[config.mk]
export PLATFORM = ihp-sg13g2
export DESIGN_NAME = coef_table_loader
export DESIGN_NICKNAME = d
export VERILOG_FILES = /design/src/rtl/coef_table_loader.sv
export SDC_FILE = /design/constraint.sdc
export NUM_CORES = 1
export LEC_CHECK = 0
export BUFFER_PORTS_ARGS = -buffer_cell sg13g2_buf_2
export CORE_AREA = 18 18 388 391
export DETAILED_ROUTE_END_ITERATION = 16
export DIE_AREA = 0 0 406 409
export PLACE_DENSITY_LB_ADDON = 0.05
export SYNTH_ARGS = -nofsm -noshare
export SYNTH_HDL_FRONTEND = slang
export SYNTH_SLANG_ARGS = --single-unit
[constraint.sdc]
create_clock -name clk -period 1.6 [get_ports clk]
set_clock_uncertainty 0.15 [all_clocks]
set_input_delay 0.08 -clock clk [delete_from_list [all_inputs] [get_ports clk]]
set_output_delay 0.08 -clock clk [all_outputs]
set_load 0.05 [all_outputs]
[src/rtl/coef_table_loader.sv]
// rtl/coef_table_loader.sv - writable twiddle-coefficient table with streamed load and registered read
//
// Purpose:
//   Accepts DEPTH coefficient words over a valid/ready handshake, stores them
//   in a DEPTH x WIDTH table and serves them through a one-cycle registered
//   read port that matches the fixed coefficient ROMs.
//
// Optional feature (macro COEF_LOAD_CHECKSUM_EN):
//   defined     - each load carries one extra beat, the mod-2^WIDTH sum of the
//                 DEPTH coefficients; a mismatch raises the sticky err flag.
//   not defined - loads are exactly DEPTH beats, err is tied to 0.
//
// Ports:
//   clk          clock, all logic on posedge
//   rst          asynchronous active-high reset
//   start        one-cycle pulse, begins (or restarts) a load
//   in_data      coefficient word
//   in_valid     in_data valid
//   in_ready     block accepts in_data this cycle
//   loading      load in progress
//   done         one-cycle pulse when a load completes
//   err          sticky checksum error (cleared by start)
//   table_valid  table holds a complete load
//   rd_en        read enable
//   rd_addr      read address
//   rd_data      registered read data (holds when rd_en=0)

module coef_table_loader #(
   parameter int DEPTH = 32,
   parameter int WIDTH = 16,
   parameter int AW    = $clog2(DEPTH)
) (
   input  logic             clk,
   input  logic             rst,
   input  logic             start,
   input  logic [WIDTH-1:0] in_data,
   input  logic             in_valid,
   output logic             in_ready,
   output logic             loading,
   output logic             done,
   output logic             err,
   output logic             table_valid,
   input  logic             rd_en,
   input  logic [AW-1:0]    rd_addr,
   output logic [WIDTH-1:0] rd_data
);

`ifdef COEF_LOAD_CHECKSUM_EN
   typedef enum logic [1:0] {IDLE = 2'd0, LOAD = 2'd1, CHECK = 2'd2, FIN = 2'd3} state_t;
`else
   typedef enum logic [1:0] {IDLE = 2'd0, LOAD = 2'd1, FIN = 2'd3} state_t;
`endif

   localparam logic [AW-1:0] LAST_IDX = AW'(DEPTH - 1);

   state_t           state;
   logic [AW-1:0]    idx;
   logic [WIDTH-1:0] mem [DEPTH];
   logic             wr_en;

`ifdef COEF_LOAD_CHECKSUM_EN
   logic [WIDTH-1:0] sum;
`endif

   // A start in LOAD restarts the load, so the beat offered alongside it is dropped.
   assign wr_en = (state == LOAD) && in_valid && !start;

   always_ff @(posedge clk or posedge rst) begin
      if (rst) begin
         state       <= IDLE;
         idx         <= '0;
         in_ready    <= 1'b0;
         loading     <= 1'b0;
         done        <= 1'b0;
         table_valid <= 1'b0;
`ifdef COEF_LOAD_CHECKSUM_EN
         sum         <= '0;
         err         <= 1'b0;
`endif
      end else begin
         done <= 1'b0;
         case (state)
            IDLE: begin
               if (start) begin
                  state       <= LOAD;
                  idx         <= '0;
                  table_valid <= 1'b0;
                  in_ready    <= 1'b1;
                  loading     <= 1'b1;
`ifdef COEF_LOAD_CHECKSUM_EN
                  sum         <= '0;
                  err         <= 1'b0;
`endif
               end
            end

            LOAD: begin
               if (start) begin
                  idx <= '0;
`ifdef COEF_LOAD_CHECKSUM_EN
                  sum <= '0;
                  err <= 1'b0;
`endif
               end else if (in_valid) begin
`ifdef COEF_LOAD_CHECKSUM_EN
                  sum <= sum + in_data;
`endif
                  // idx never wraps: the last beat moves the FSM on instead.
                  if (idx == LAST_IDX) begin
`ifdef COEF_LOAD_CHECKSUM_EN
                     state <= CHECK;
`else
                     state       <= FIN;
                     in_ready    <= 1'b0;
                     loading     <= 1'b0;
                     done        <= 1'b1;
                     table_valid <= 1'b1;
`endif
                  end else begin
                     idx <= idx + AW'(1);
                  end
               end
            end

`ifdef COEF_LOAD_CHECKSUM_EN
            CHECK: begin
               if (start) begin
                  state <= LOAD;
                  idx   <= '0;
                  sum   <= '0;
                  err   <= 1'b0;
               end else if (in_valid) begin
                  // Checksum beat: compared only, never written to the table.
                  if (in_data != sum)
                     err <= 1'b1;
                  state       <= FIN;
                  in_ready    <= 1'b0;
                  loading     <= 1'b0;
                  done        <= 1'b1;
                  table_valid <= 1'b1;
               end
            end
`endif

            FIN: begin
               // start is ignored here; done was raised on entry and drops now.
               state <= IDLE;
            end

            default: begin
               state    <= IDLE;
               in_ready <= 1'b0;
               loading  <= 1'b0;
            end
         endcase
      end
   end

`ifndef COEF_LOAD_CHECKSUM_EN
   assign err = 1'b0;
`endif

   // Table storage is deliberately not reset.
   always_ff @(posedge clk) begin
      if (wr_en)
         mem[idx] <= in_data;
   end

   // Registered read; a same-address write in the same cycle returns the old word.
   always_ff @(posedge clk or posedge rst) begin
      if (rst)
         rd_data <= '0;
      else if (rd_en)
         rd_data <= mem[rd_addr];
   end

endmodule

# Yosys cells after proc, flatten, opt, wreduce, memory -nomap -nowiden
# Memories as Yosys holds them, arrays and structs flattened. A register that Yosys moved wholly into a read port is not among the register bits.
# Index checks and enable logic that the tools add are counted.
# totals
ramBits,512
in_bits,26
output_inout_bits,21
word_cells,52
ff_bits,10
n_memories,1
# mem_list
memory,depth,word_bits,rd,rd_ports_with_merged_regs,write_ports,line_no,text
mem,32,16,1,1,1,58,logic [WIDTH-1:0] mem [DEPTH];
# classes
n_eq_ne,9
n_addsub,1
muxes,26
bitwise_logic,1
reduce_logical,9
# op_table
operator,count
$mux W5,4
$mux W1,14
$pmux W5 S2,1
$reduce_and A5 Y1,2
$mux W2,4
$reduce_and A4 Y1,2
$ne A2 B2 Y1 const B,3
$ne A3 B3 Y1 const B,2
$add A5 B1 Y5 const B,1
$eq A5 B5 Y1 const B,1
$pmux W2 S2,1
$pmux W1 S3,1
$eq A2 B1 Y1 const B,1
$eq A2 B2 Y1 const B,1
$logic_and A1 B1 Y1,2
$logic_not A2 Y1,1
$ne A2 B1 Y1 const B,1
$pmux W1 S2,1
$reduce_bool A2 Y1,1
$logic_not A1 Y1,1
$not A1 Y1,1

# Longest topological paths before layout
# Gate-level depths: netlist of the first run.
# logic_depth
ltp_word,5
depth_mapped,10

# Worst setup path after synthesis of the first run
# Ideal clock, no wire load.
# synth_path
kind,register -> register
start,reg state[0]
end,mem mem[10][10]
path_slack_ps,212
t_arrival_ps,1120
setup_time_ps,118
path_stages_with_launch,11
synth_period_minus_slack_ps,1388
cell_sequence,dfrbpq_1 -> buf_16 -> nor2b_2 -> buf_8 -> nand3b_1 -> buf_4 -> nor2_2 -> nand2_2 -> buf_8 -> buf_16 -> mux2_1
# synth_between
elab_chain_len,5
# synth_rtl
element,line_no,text
"start, declared",56,state_t state;
"start signal, assigned",70,state <= IDLE;
"start signal, assigned",85,state <= LOAD;
"start signal, assigned",113,state <= FIN;
$eq A2 B1 Y1,66,assign wr_en = (state == LOAD) && in_valid && !start;
$logic_and A1 B1 Y1 (2 in a row),66,
$mux W1,165,if (wr_en)
$mux W1 (not written as such),166,mem[idx] <= in_data;
"end, declared",58,
# Every way passes these cells.

# Final worst setup path of the first run
# layout_path
start,reg idx[3]
end,mem mem[29][4]
# layout_rtl
element,line_no,text
"start, declared",57,logic [AW-1:0] idx;
"start signal, assigned",120,idx <= idx + AW'(1);
# Straight into the memory's write port.

==> results of run 1 <==
per-layer routing:
layer,vias to the layer above,wire length [um],GRT usage (%)
Metal1,7794,-,-
Metal3,68,47060,13.48
Metal5,-,0,0
Metal4,0,656,0.02031
Metal2,6749,51500,18.27
what timing repair did:
action | in CTS | in global routing
setup buffers | 5 | 18
gates resized for setup | 4 | 58
endpoints found under the setup margin | 50 | 369
gates cloned | 0 | 0
hold buffers | 21 | 0
pin swaps | 0 | 6
endpoints found under the hold margin | 251 | 0
flip-flops by register name, summed over array words and instances (netlist names):
signal / flops
mem: 512
rd_data: 16
state: 2
loading: 1
idx: 5
done: 1
table_valid: 1
worst max path at each step:
stage / start / end / slack (ps) / cells past startpoint
after floorplan: state[0] / mem[10][10] / 210 / 10
after global placement: rd_addr[2] / rd_data[6] / -70 / 8
after detailed placement: rd_addr[2] / rd_data[6] / -40 / 8
after CTS: idx[3] / mem[15][8] / 1 / 6
after global routing: state[0] / mem[28][14] / -50 / 7
final: idx[3] / mem[29][4] / 50 / 5
placed cells by master, fill, tap and decap left out, types with 4 or more instances in the layout:
cell type,count
mux2_1,722
dfrbpq_1,537
tiehi,512
buf_1,137
buf_16,104
buf_2,93
mux4_1,82
buf_8,76
buf_4,36
nand2_1,27
nand2b_1,21
dlygate4sd3_1,21
nand3_1,20
nand2_2,17
nor2_2,16
o21ai_1,14
nand4_1,12
nor2b_1,11
nor2_1,10
a221oi_1,7
or2_1,7
a22oi_1,5
inv_1,4
nor2b_2,4
metrics by stage:
stage	setup WS, ps	cells	util [%]	total power (uW)
6_report	51.89	2509	41.85	35080
5_1_grt	-50.14	2509	41.85	35990
4_1_cts	1.112	2492	41.49	35240
3_5_place_dp	-39.63	2368	37.94	21900
3_3_place_gp	-72.84	2368	37.94	21880
2_1_floorplan	212.1	2251	-	21290
area by class of cell:
class	count	area (sq um)	area share, %
repair buffers	369	4768	8.321
flip-flops and latches	538	26360	46.00
multi-input cells	987	17990	31.39
clock buffers	98	4445	7.757
tie cells	513	3723	6.497
inverters	4	21.77	0.03800
power by group through the flow:
| stage | clock [uW] | combinational, uW | sequential (uW) |
|---|---|---|---|
| 5_1_grt | 14000 | 2300 | 19700 |
| 3_5_place_dp | 0 | 2080 | 19800 |
| 2_1_floorplan | 0 | 1550 | 19700 |
| 6_report | 13300 | 2110 | 19700 |
| 3_3_place_gp | 0 | 2070 | 19800 |
| 4_1_cts | 13500 | 2120 | 19700 |
worst register-to-register path, stage delays in order (launching register included):
cell	delay, ps
dfrbpq_1	260
and2_2	190
nand4_1	200
nor2_1	170
buf_2	250
mux2_1	210
cell families (layout without fill, tap and decap cells):
kind of cell	Yosys count	after routing	synth area share, %
buffers and inverters	213	471	6.857
muxes	804	804	34.10
and+or+nand+nor	154	154	2.959
other	2	513	0.03051
AOI/OAI and AO/OA	29	29	0.6518
DFF	538	538	55.40
==> flow_metrics.py, run 1 <==
metrics = {
    "status": {
        "status": "complete, but fails checks",
        "violations": "fanout limit",
    },
    "synth": {
        "synth_most_common_cell": "mux2_1",
        "synthFlopType": "dfrbpq_1",
        "yosysTopAreaCell": "dfrbpq_1",
        "yosysSeqAreaShare_pct": 55.40,
        "yosysUniqueCellTypes": 31,
        "synth.area.top_cells": "dfrbpq_1 (55%), mux2_1 (28%), mux4_1 (6.6%)",
        "syn_inst": 1740,
        "ys_ff_latch": 538,
        "yosysWarnings": 1,
        "synth_top_area_share_pct": 55.40,
        "synth_area_sq_um": 47580,
        "syn_avg_cell_area_sq_um": 27.34,
        "synth_common_cells": "mux2_1 (722), dfrbpq_1 (538), buf_1 (83)",
    },
    "routing": {
        "wl_per_cell_um": 39.55,
        "drt_iter0_markers": 595,
        "route.vias.total": 14610,
        "vias_per_cell": 5.823,
        "drt-pass1-iter-count": 4,
        "drc": 0,
        "wl_um": 99230,
        "ant_nets": 0,
    },
    "die": {
        "taps": 0,
        "die_h_um": 409,
        "die_x_um": 406,
        "initial_core_util_pct": 34.75,
        "die_area_sq_um": 166100,
        "core-area_sq_um": 136900,
        "rows": 98,
        "io-pin-count": 47,
    },
    "setup_path": {
        "r2r_slack_ps": 50,
        "critPathKind": "reg -> reg",
        "cp-start-kind": "flip-flop",
        "worst-r2r-cell-count": 5,
        "critPathArrivalTime_ps": 1620,
        "r2r_end": "mem[29][4]",
        "critPathBufInv": 1,
        "slowest_delay_ps": 260,
        "critPathCaptureType": "flip-flop",
        "slowest_stage": "dfrbpq_1",
        "path_cells": "and2_2 -> nand4_1 -> nor2_1 -> buf_2 -> mux2_1",
        "rr_startpoint": "idx[3]",
        "critPathRequiredTime_ps": 1670,
        "crit_fanout": 7,
        "cp_top_family": "simple AND/OR/NAND/NOR gates",
    },
    "cts": {
        "cts_tree": "built",
        "path_clk_slew_ps": 20,
        "clk_path_buf_depth": 3,
        "clkSinkCount": 538,
        "clk_latency_ps": 340,
        "h-tree-depth": 4,
        "cts_made_buffers": 85,
        "cts_root_buffer": "buf_16",
    },
    "power": {
        "leakage_uw": 5.392,
        "p_int_uw": 29430,
        "power_frac_seq_pct": 56.1,
        "powerDensity_nw_per_um2": 612.1,
        "sw_frac_of_total_pct": 16.09,
        "p_comb_share_pct": 6.0,
        "ir_drop_mv": 8.205,
        "p_switching_uw": 5643,
        "power_frac_clock_pct": 37.9,
    },
    "global_route": {
        "grtUsageTotal_pct": 7.832,
        "grt_max_degree": 17,
        "grt_overflow": 0,
        "grt_pass1_wl_um": 142400,
        "grt_pass1_vias": 16600,
        "antenna_found_initial": 0,
    },
    "sta": {
        "grt_setup_unrepaired": "true",
        "final-hold-violation-count": 0,
        "fmax_mhz": 646.0,
        "worst_pin_slew_ps": 323.8,
        "period_share_pct": 96.76,
        "whs_ps": 77.25,
        "slew_viol_final": 0,
        "fanout_violations": 1,
        "setup_tns_ps": 0,
        "finalCriticalPeriod_ps": 1548,
        "setup_violations": 0,
        "relSlewSlack_pct": 87.09,
    },
    "cells_and_area": {
        "antenna_cells": 0,
        "final_area_sq_um": 57300,
        "drive_gt1_share_pct": 13.91,
        "nFillCells": 7899,
        "final_nets": 2524,
        "synthToLayoutAreaGrowth_pct": 20.45,
    },
    "run": {
        "drv_cap": 0,
    },
    "placement": {
        "placed_area_sq_um": 51950,
        "post-dp-hpwl_um": 72650,
        "port_buffers": 45,
        "gp_congestion": 0.4481,
    },
    "min_path": {
        "min_path_type": "in -> async",
    },
}
(Power assumes the default switching activity.)
==> run 2: changes to the inputs <==
--- a/config.mk
+++ b/config.mk
@@ -7,9 +7,9 @@
 export LEC_CHECK = 0
 export BUFFER_PORTS_ARGS = -buffer_cell sg13g2_buf_2
 export CORE_AREA = 18 18 388 391
+export CTS_CLUSTER_DIAMETER = 60
 export DETAILED_ROUTE_END_ITERATION = 16
 export DIE_AREA = 0 0 406 409
-export PLACE_DENSITY_LB_ADDON = 0.05
 export SYNTH_ARGS = -nofsm -noshare
 export SYNTH_HDL_FRONTEND = slang
 export SYNTH_SLANG_ARGS = --single-unit
==> run 2 against run 1 <==
  * The run still ends with fanout limit unresolved
  * Largest cell class unchanged
  * Clock-buffer cell count is 1 higher
  * Clock power hardly changed
  * Via count is 2.1% higher
  * Sequential power hardly changed
  * Critical endpoint is now rd_data[5]
  * Global-route usage is 0.58 points lower
==> flow_metrics.py, run 2 (synthesis gave the netlist of run 1 again) <==
metrics = {
    "routing": {
        "vias_per_cell": 5.951,
        "wl_per_cell_um": 36.84,
        "drt-pass1-iter-count": 5,
        "wl_um": 92320,
        "drc": 0,
        "route.vias.total": 14910,
        "drt_iter0_markers": 647,
        "ant_nets": 0,
    },
    "global_route": {
        "grt_overflow": 0,
        "grt_pass1_vias": 16650,
        "antenna_found_initial": 0,
        "grt_max_degree": 17,
        "grtUsageTotal_pct": 7.256,
        "grt_pass1_wl_um": 135400,
    },
    "setup_path": {
        "critPathRequiredTime_ps": 1670,
        "critPathCaptureType": "flip-flop",
        "worst-r2r-cell-count": 8,
        "critPathKind": "in -> reg",
        "r2r_end": "mem[28][8]",
        "rr_startpoint": "state[0]",
        "cp-start-kind": "input pin",
        "critPathArrivalTime_ps": 1650,
        "r2r_slack_ps": 80,
        "crit_fanout": 7,
    },
    "sta": {
        "finalCriticalPeriod_ps": 1581,
        "fanout_violations": 1,
        "period_share_pct": 98.83,
        "setup_tns_ps": 0,
        "worst_pin_slew_ps": 379.6,
        "setup_violations": 0,
        "relSlewSlack_pct": 84.86,
        "whs_ps": 60.06,
        "fmax_mhz": 632.4,
        "slew_viol_final": 0,
        "final-hold-violation-count": 0,
    },
    "placement": {
        "placed_area_sq_um": 51820,
        "post-dp-hpwl_um": 68190,
        "gp_congestion": 0.4532,
        "port_buffers": 45,
    },
    "status": {
        "status": "complete, but fails checks",
        "violations": "fanout limit",
    },
    "cts": {
        "cts_root_buffer": "buf_16",
        "path_clk_slew_ps": 20,
        "cts_tree": "built",
        "clk_path_buf_depth": 3,
        "cts_made_buffers": 87,
        "clkSinkCount": 538,
        "clk_latency_ps": 340,
        "h-tree-depth": 4,
    },
    "cells_and_area": {
        "mostFrequentLayoutCell": "mux2_1",
        "multi_input_area_sq_um": 17980,
        "drive_gt1_share_pct": 13.49,
        "synthToLayoutAreaGrowth_pct": 19.81,
        "final_nets": 2513,
        "antenna_cells": 0,
        "nFillCells": 7774,
        "final_area_sq_um": 57000,
        "largest_reg_flops": 512,
        "largest_registers": "mem: 512 flops, rd_data: 16 flops, idx: 5 flops",
        "regArea_sq_um": 26360,
        "regMostFlops": "mem",
        "final_cell_mix": "mux2_1 (722), dfrbpq_1 (538), tiehi (512)",
    },
    "die": {
        "die_area_sq_um": 166100,
        "io-pin-count": 47,
        "taps": 0,
        "die_x_um": 406,
        "die_h_um": 409,
        "rows": 98,
        "initial_core_util_pct": 34.75,
        "core-area_sq_um": 136900,
    },
    "power": {
        "powerDensity_nw_per_um2": 614.0,
        "leakage_uw": 5.433,
        "ir_drop_mv": 12.00,
    },
    "run": {
        "drv_cap": 0,
    },
    "min_path": {
        "min_path_type": "in -> async",
    },
}
-- run 2: changes by cell type in the layout (fill, tap and decap cells not counted), sizes merged --
cell	delta
dlygate4sd3	+3
buf	-15
inv	+9
-- run 2: worst max path at each step --
stage               startpoint     endpoint  slack, ps  cells past startpoint
floorplan             state[0]  mem[10][10]        210                     10
global placement    rd_addr[2]  rd_data[12]        -30                      9
global route          state[0]  mem[27][13]         -5                      8
detailed placement      idx[4]  mem[20][12]        -30                      5
finish              rd_addr[4]   rd_data[5]         20                     10
CTS                     idx[4]   mem[20][1]        -40                      5
-- run 2: area by class of cell --
class | instances | share of cell area, %
Clock buffer | 99 | 7.840
Clock inverter | 9 | 0.09868
Inverter | 4 | 0.03820
Multi-Input combinational cell | 987 | 31.54
Sequential cell | 538 | 46.24
Tie cell | 513 | 6.532
Timing Repair Buffer | 356 | 7.713
-- run 2: metrics by stage --
stage | instances | power (uW) | setup WS (ps) | utilization, %
CTS | 2493 | 35090 | -42.05 | 41.45
finish | 2506 | 35000 | 18.74 | 41.63
global route | 2506 | 35790 | -5.038 | 41.63
detailed placement | 2361 | 21850 | -32.83 | 37.85
global placement | 2361 | 21790 | -32.47 | 37.85
floorplan | 2251 | 21290 | 212.1 | -
-- run 2: worst max-delay path, stage by stage --
cell,delay (ps)
dlygate4sd3_1,340
buf_2,140
buf_2,140
buf_1,130
mux4_1,150
nand2b_1,50
nand3_1,80
nand3_1,80
nand3_1,80
dlygate4sd3_1,380
-- run 2: timing repair --
item | 4_1_cts | 5_1_grt
endpoints found under the setup margin | 35 | 261
hold buffers | 24 | 0
gates cloned | 0 | 0
resized for setup | 3 | 20
pin swaps | 0 | 11
setup buffers | 0 | 13
hold endpoints to repair | 349 | 0
-- run 2: per-layer routing --
layer   GRT usage, %  vias up  part of all wire [%]  wire [um]
Metal1             -     7767                     -          -
Metal2         17.25     6985                    52      48160
Metal3         12.15      160                    46      42450
Metal4        0.1193        2                   1.8       1699
Metal5             0        -                0.0022          2
-- run 2: power by group --
group	internal, uW	switching, uW
Clock	8950	4280
Combinational	1190	914
Sequential	19400	296
==> run 3: changes to the inputs <==
--- a/config.mk
+++ b/config.mk
@@ -10,6 +10,7 @@
 export CTS_CLUSTER_DIAMETER = 60
 export DETAILED_ROUTE_END_ITERATION = 16
 export DIE_AREA = 0 0 406 409
+export PLACE_DENSITY_LB_ADDON = 0.2
 export SYNTH_ARGS = -nofsm -noshare
 export SYNTH_HDL_FRONTEND = slang
 export SYNTH_SLANG_ARGS = --single-unit
==> run 3 against run 2 <==
  * The run still ends with fanout limit unresolved
  * Final area up 1.8%
  * Utilization increased by 0.76 points
  * Fmax is 4.9% higher
  * Critical endpoint is now mem[8][4]
  * Largest power group unchanged
==> flow_metrics.py, run 3 (synthesis gave the netlist of run 1 again) <==
metrics = {
    "cells_and_area": {
        "synthToLayoutAreaGrowth_pct": 22.01,
        "drive_gt1_share_pct": 14.80,
        "layout.cells.non_filler": 2540,
        "largest_registers": "mem: 512 flops, rd_data: 16 flops, idx: 5 flops",
        "nFillCells": 7855,
        "regMostFlops": "mem",
        "antenna_cells": 0,
        "multi_input_area_sq_um": 17970,
        "final_nets": 2507,
        "regArea_sq_um": 26360,
        "mostFrequentLayoutCell": "mux2_1",
        "final_cell_mix": "mux2_1 (722), dfrbpq_1 (537), tiehi (512)",
        "largest_reg_flops": 512,
    },
    "min_path": {
        "hold_depth": 6,
        "hold_start": "rd_addr[3]",
        "min_path_type": "in -> reg",
    },
    "routing": {
        "routed-wl-metal3_um": 45630,
        "drt_iter0_markers": 555,
        "wl_um": 94670,
        "route.vias.total": 14780,
        "drt-pass1-iter-count": 4,
        "vias_per_cell": 5.820,
        "wl_per_cell_um": 37.27,
        "drc": 0,
        "wl_metal4_um": 662,
        "ant_nets": 0,
        "metal2Wirelength_um": 48370,
    },
    "setup_path": {
        "rr_startpoint": "state[0]",
        "critPathCaptureType": "flip-flop",
        "critPathArrivalTime_ps": 1570,
        "r2r_end": "mem[8][4]",
        "crit_fanout": 7,
        "critPathLaunch": "state[0]",
        "critPathRequiredTime_ps": 1670,
        "cp-start-kind": "flip-flop",
        "critPathKind": "reg -> reg",
        "r2r_slack_ps": 90,
        "worst-r2r-cell-count": 8,
        "endpoint": "mem[8][4]",
    },
    "cts": {
        "cts_tree": "built",
        "h-tree-depth": 4,
        "cts_root_buffer": "buf_16",
        "clkSinkCount": 538,
        "cts_made_buffers": 102,
        "path_clk_slew_ps": 20,
        "clk_latency_ps": 340,
        "clk_path_buf_depth": 3,
    },
    "sta": {
        "fmax_mhz": 663.5,
        "setup_violations": 0,
        "grt_setup_unrepaired": "true",
        "fanout_violations": 1,
        "worst_pin_slew_ps": 419.6,
        "period_share_pct": 94.19,
        "setup_tns_ps": 0,
        "final-hold-violation-count": 0,
        "slew_viol_final": 0,
        "finalCriticalPeriod_ps": 1507,
        "relSlewSlack_pct": 83.26,
    },
    "status": {
        "violations": "fanout limit",
        "status": "complete, but fails checks",
    },
    "run": {
        "drv_cap": 0,
    },
    "power": {
        "powerDensity_nw_per_um2": 654.1,
        "ir_drop_mv": 17.40,
        "leakage_uw": 5.368,
    },
    "global_route": {
        "grt_pass1_vias": 16680,
        "grt_max_degree": 17,
        "grt_overflow": 0,
        "grt_pass1_wl_um": 137300,
        "antenna_found_initial": 0,
        "grtUsageTotal_pct": 7.446,
    },
    "die": {
        "taps": 0,
        "io-pin-count": 47,
        "die_area_sq_um": 166100,
        "core-area_sq_um": 136900,
        "rows": 98,
        "initial_core_util_pct": 34.75,
        "die_x_um": 406,
        "die_h_um": 409,
    },
    "placement": {
        "post-dp-hpwl_um": 69260,
        "dp_cells": 2351,
        "port_buffers": 45,
        "gp_congestion": 0.4471,
    },
}
-- run 3: cell types whose count changed in the layout (fill, tap and decap cells not counted), sizes merged --
| cell | before | now |
|---|---|---|
| inv | 13 | 38 |
| dlygate4sd3 | 24 | 21 |
| buf | 431 | 443 |
-- run 3: metal layers --
metal   global-route usage (%)  part of all wire [%]
Metal2                   17.05                    51
Metal3                   13.09                    48
Metal4                       0                  0.70
Metal5                       0                0.0063
-- run 3: layout make-up --
cell class              instances  area share [%]
inverters                       4         0.03751
tie cells                     513           6.414
repair buffers                335           7.049
multi-input cells             987           30.95
flip-flops and latches        538           45.41
clock buffers                 129           9.706
clock inverters                34          0.4314
-- run 3: what timing repair did --
action | CTS | global route
setup endpoints to repair | 40 | 137
setup buffers | 2 | 3
resized for setup | 5 | 7
hold buffers | 21 | 0
pin swaps | 0 | 3
endpoints found under the hold margin | 299 | 0
-- run 3: worst max-delay path, cell delays in order, from the launching register on --
cell	delay, ps
dfrbpq_1	180
nor2b_2	180
nand3b_1	110
buf_2	120
nor2_2	130
nand2_2	90
buf_8	100
buf_2	140
mux2_1	160
-- run 3: report_power, final --
part / switching [uW] / internal, uW / total [uW]
sequential: 292 / 19400 / 19700
combinational: 906 / 1160 / 2060
clock: 4910 / 11300 / 16200
total: 6110 / 31900 / 38000
-- run 3: through the flow --
stage | utilization [%] | hold slack, ps | power, uW | instance area, sq um | setup slack, ps
2_1_floorplan | - | 43.26 | 21290 | 51280 | 212.1
6_report | 42.40 | 138.9 | 37970 | 58050 | 92.88
4_1_cts | 42.35 | 69.84 | 38110 | 57980 | 0.9264
5_1_grt | 42.40 | 108.3 | 38870 | 58050 | -7.711
3_5_place_dp | 37.75 | 137.5 | 21820 | 51690 | -155.4
3_3_place_gp | 37.75 | 140.6 | 21790 | 51690 | -170.7
-- run 3: how the worst min path moves through the flow --
stage,endpoint,slack [ps]
6_report,rd_data[4],140
5_1_grt,rd_data[4],110
4_1_cts,rd_data[4],70
3_5_place_dp,done,140
3_3_place_gp,done,140
2_1_floorplan,done,40
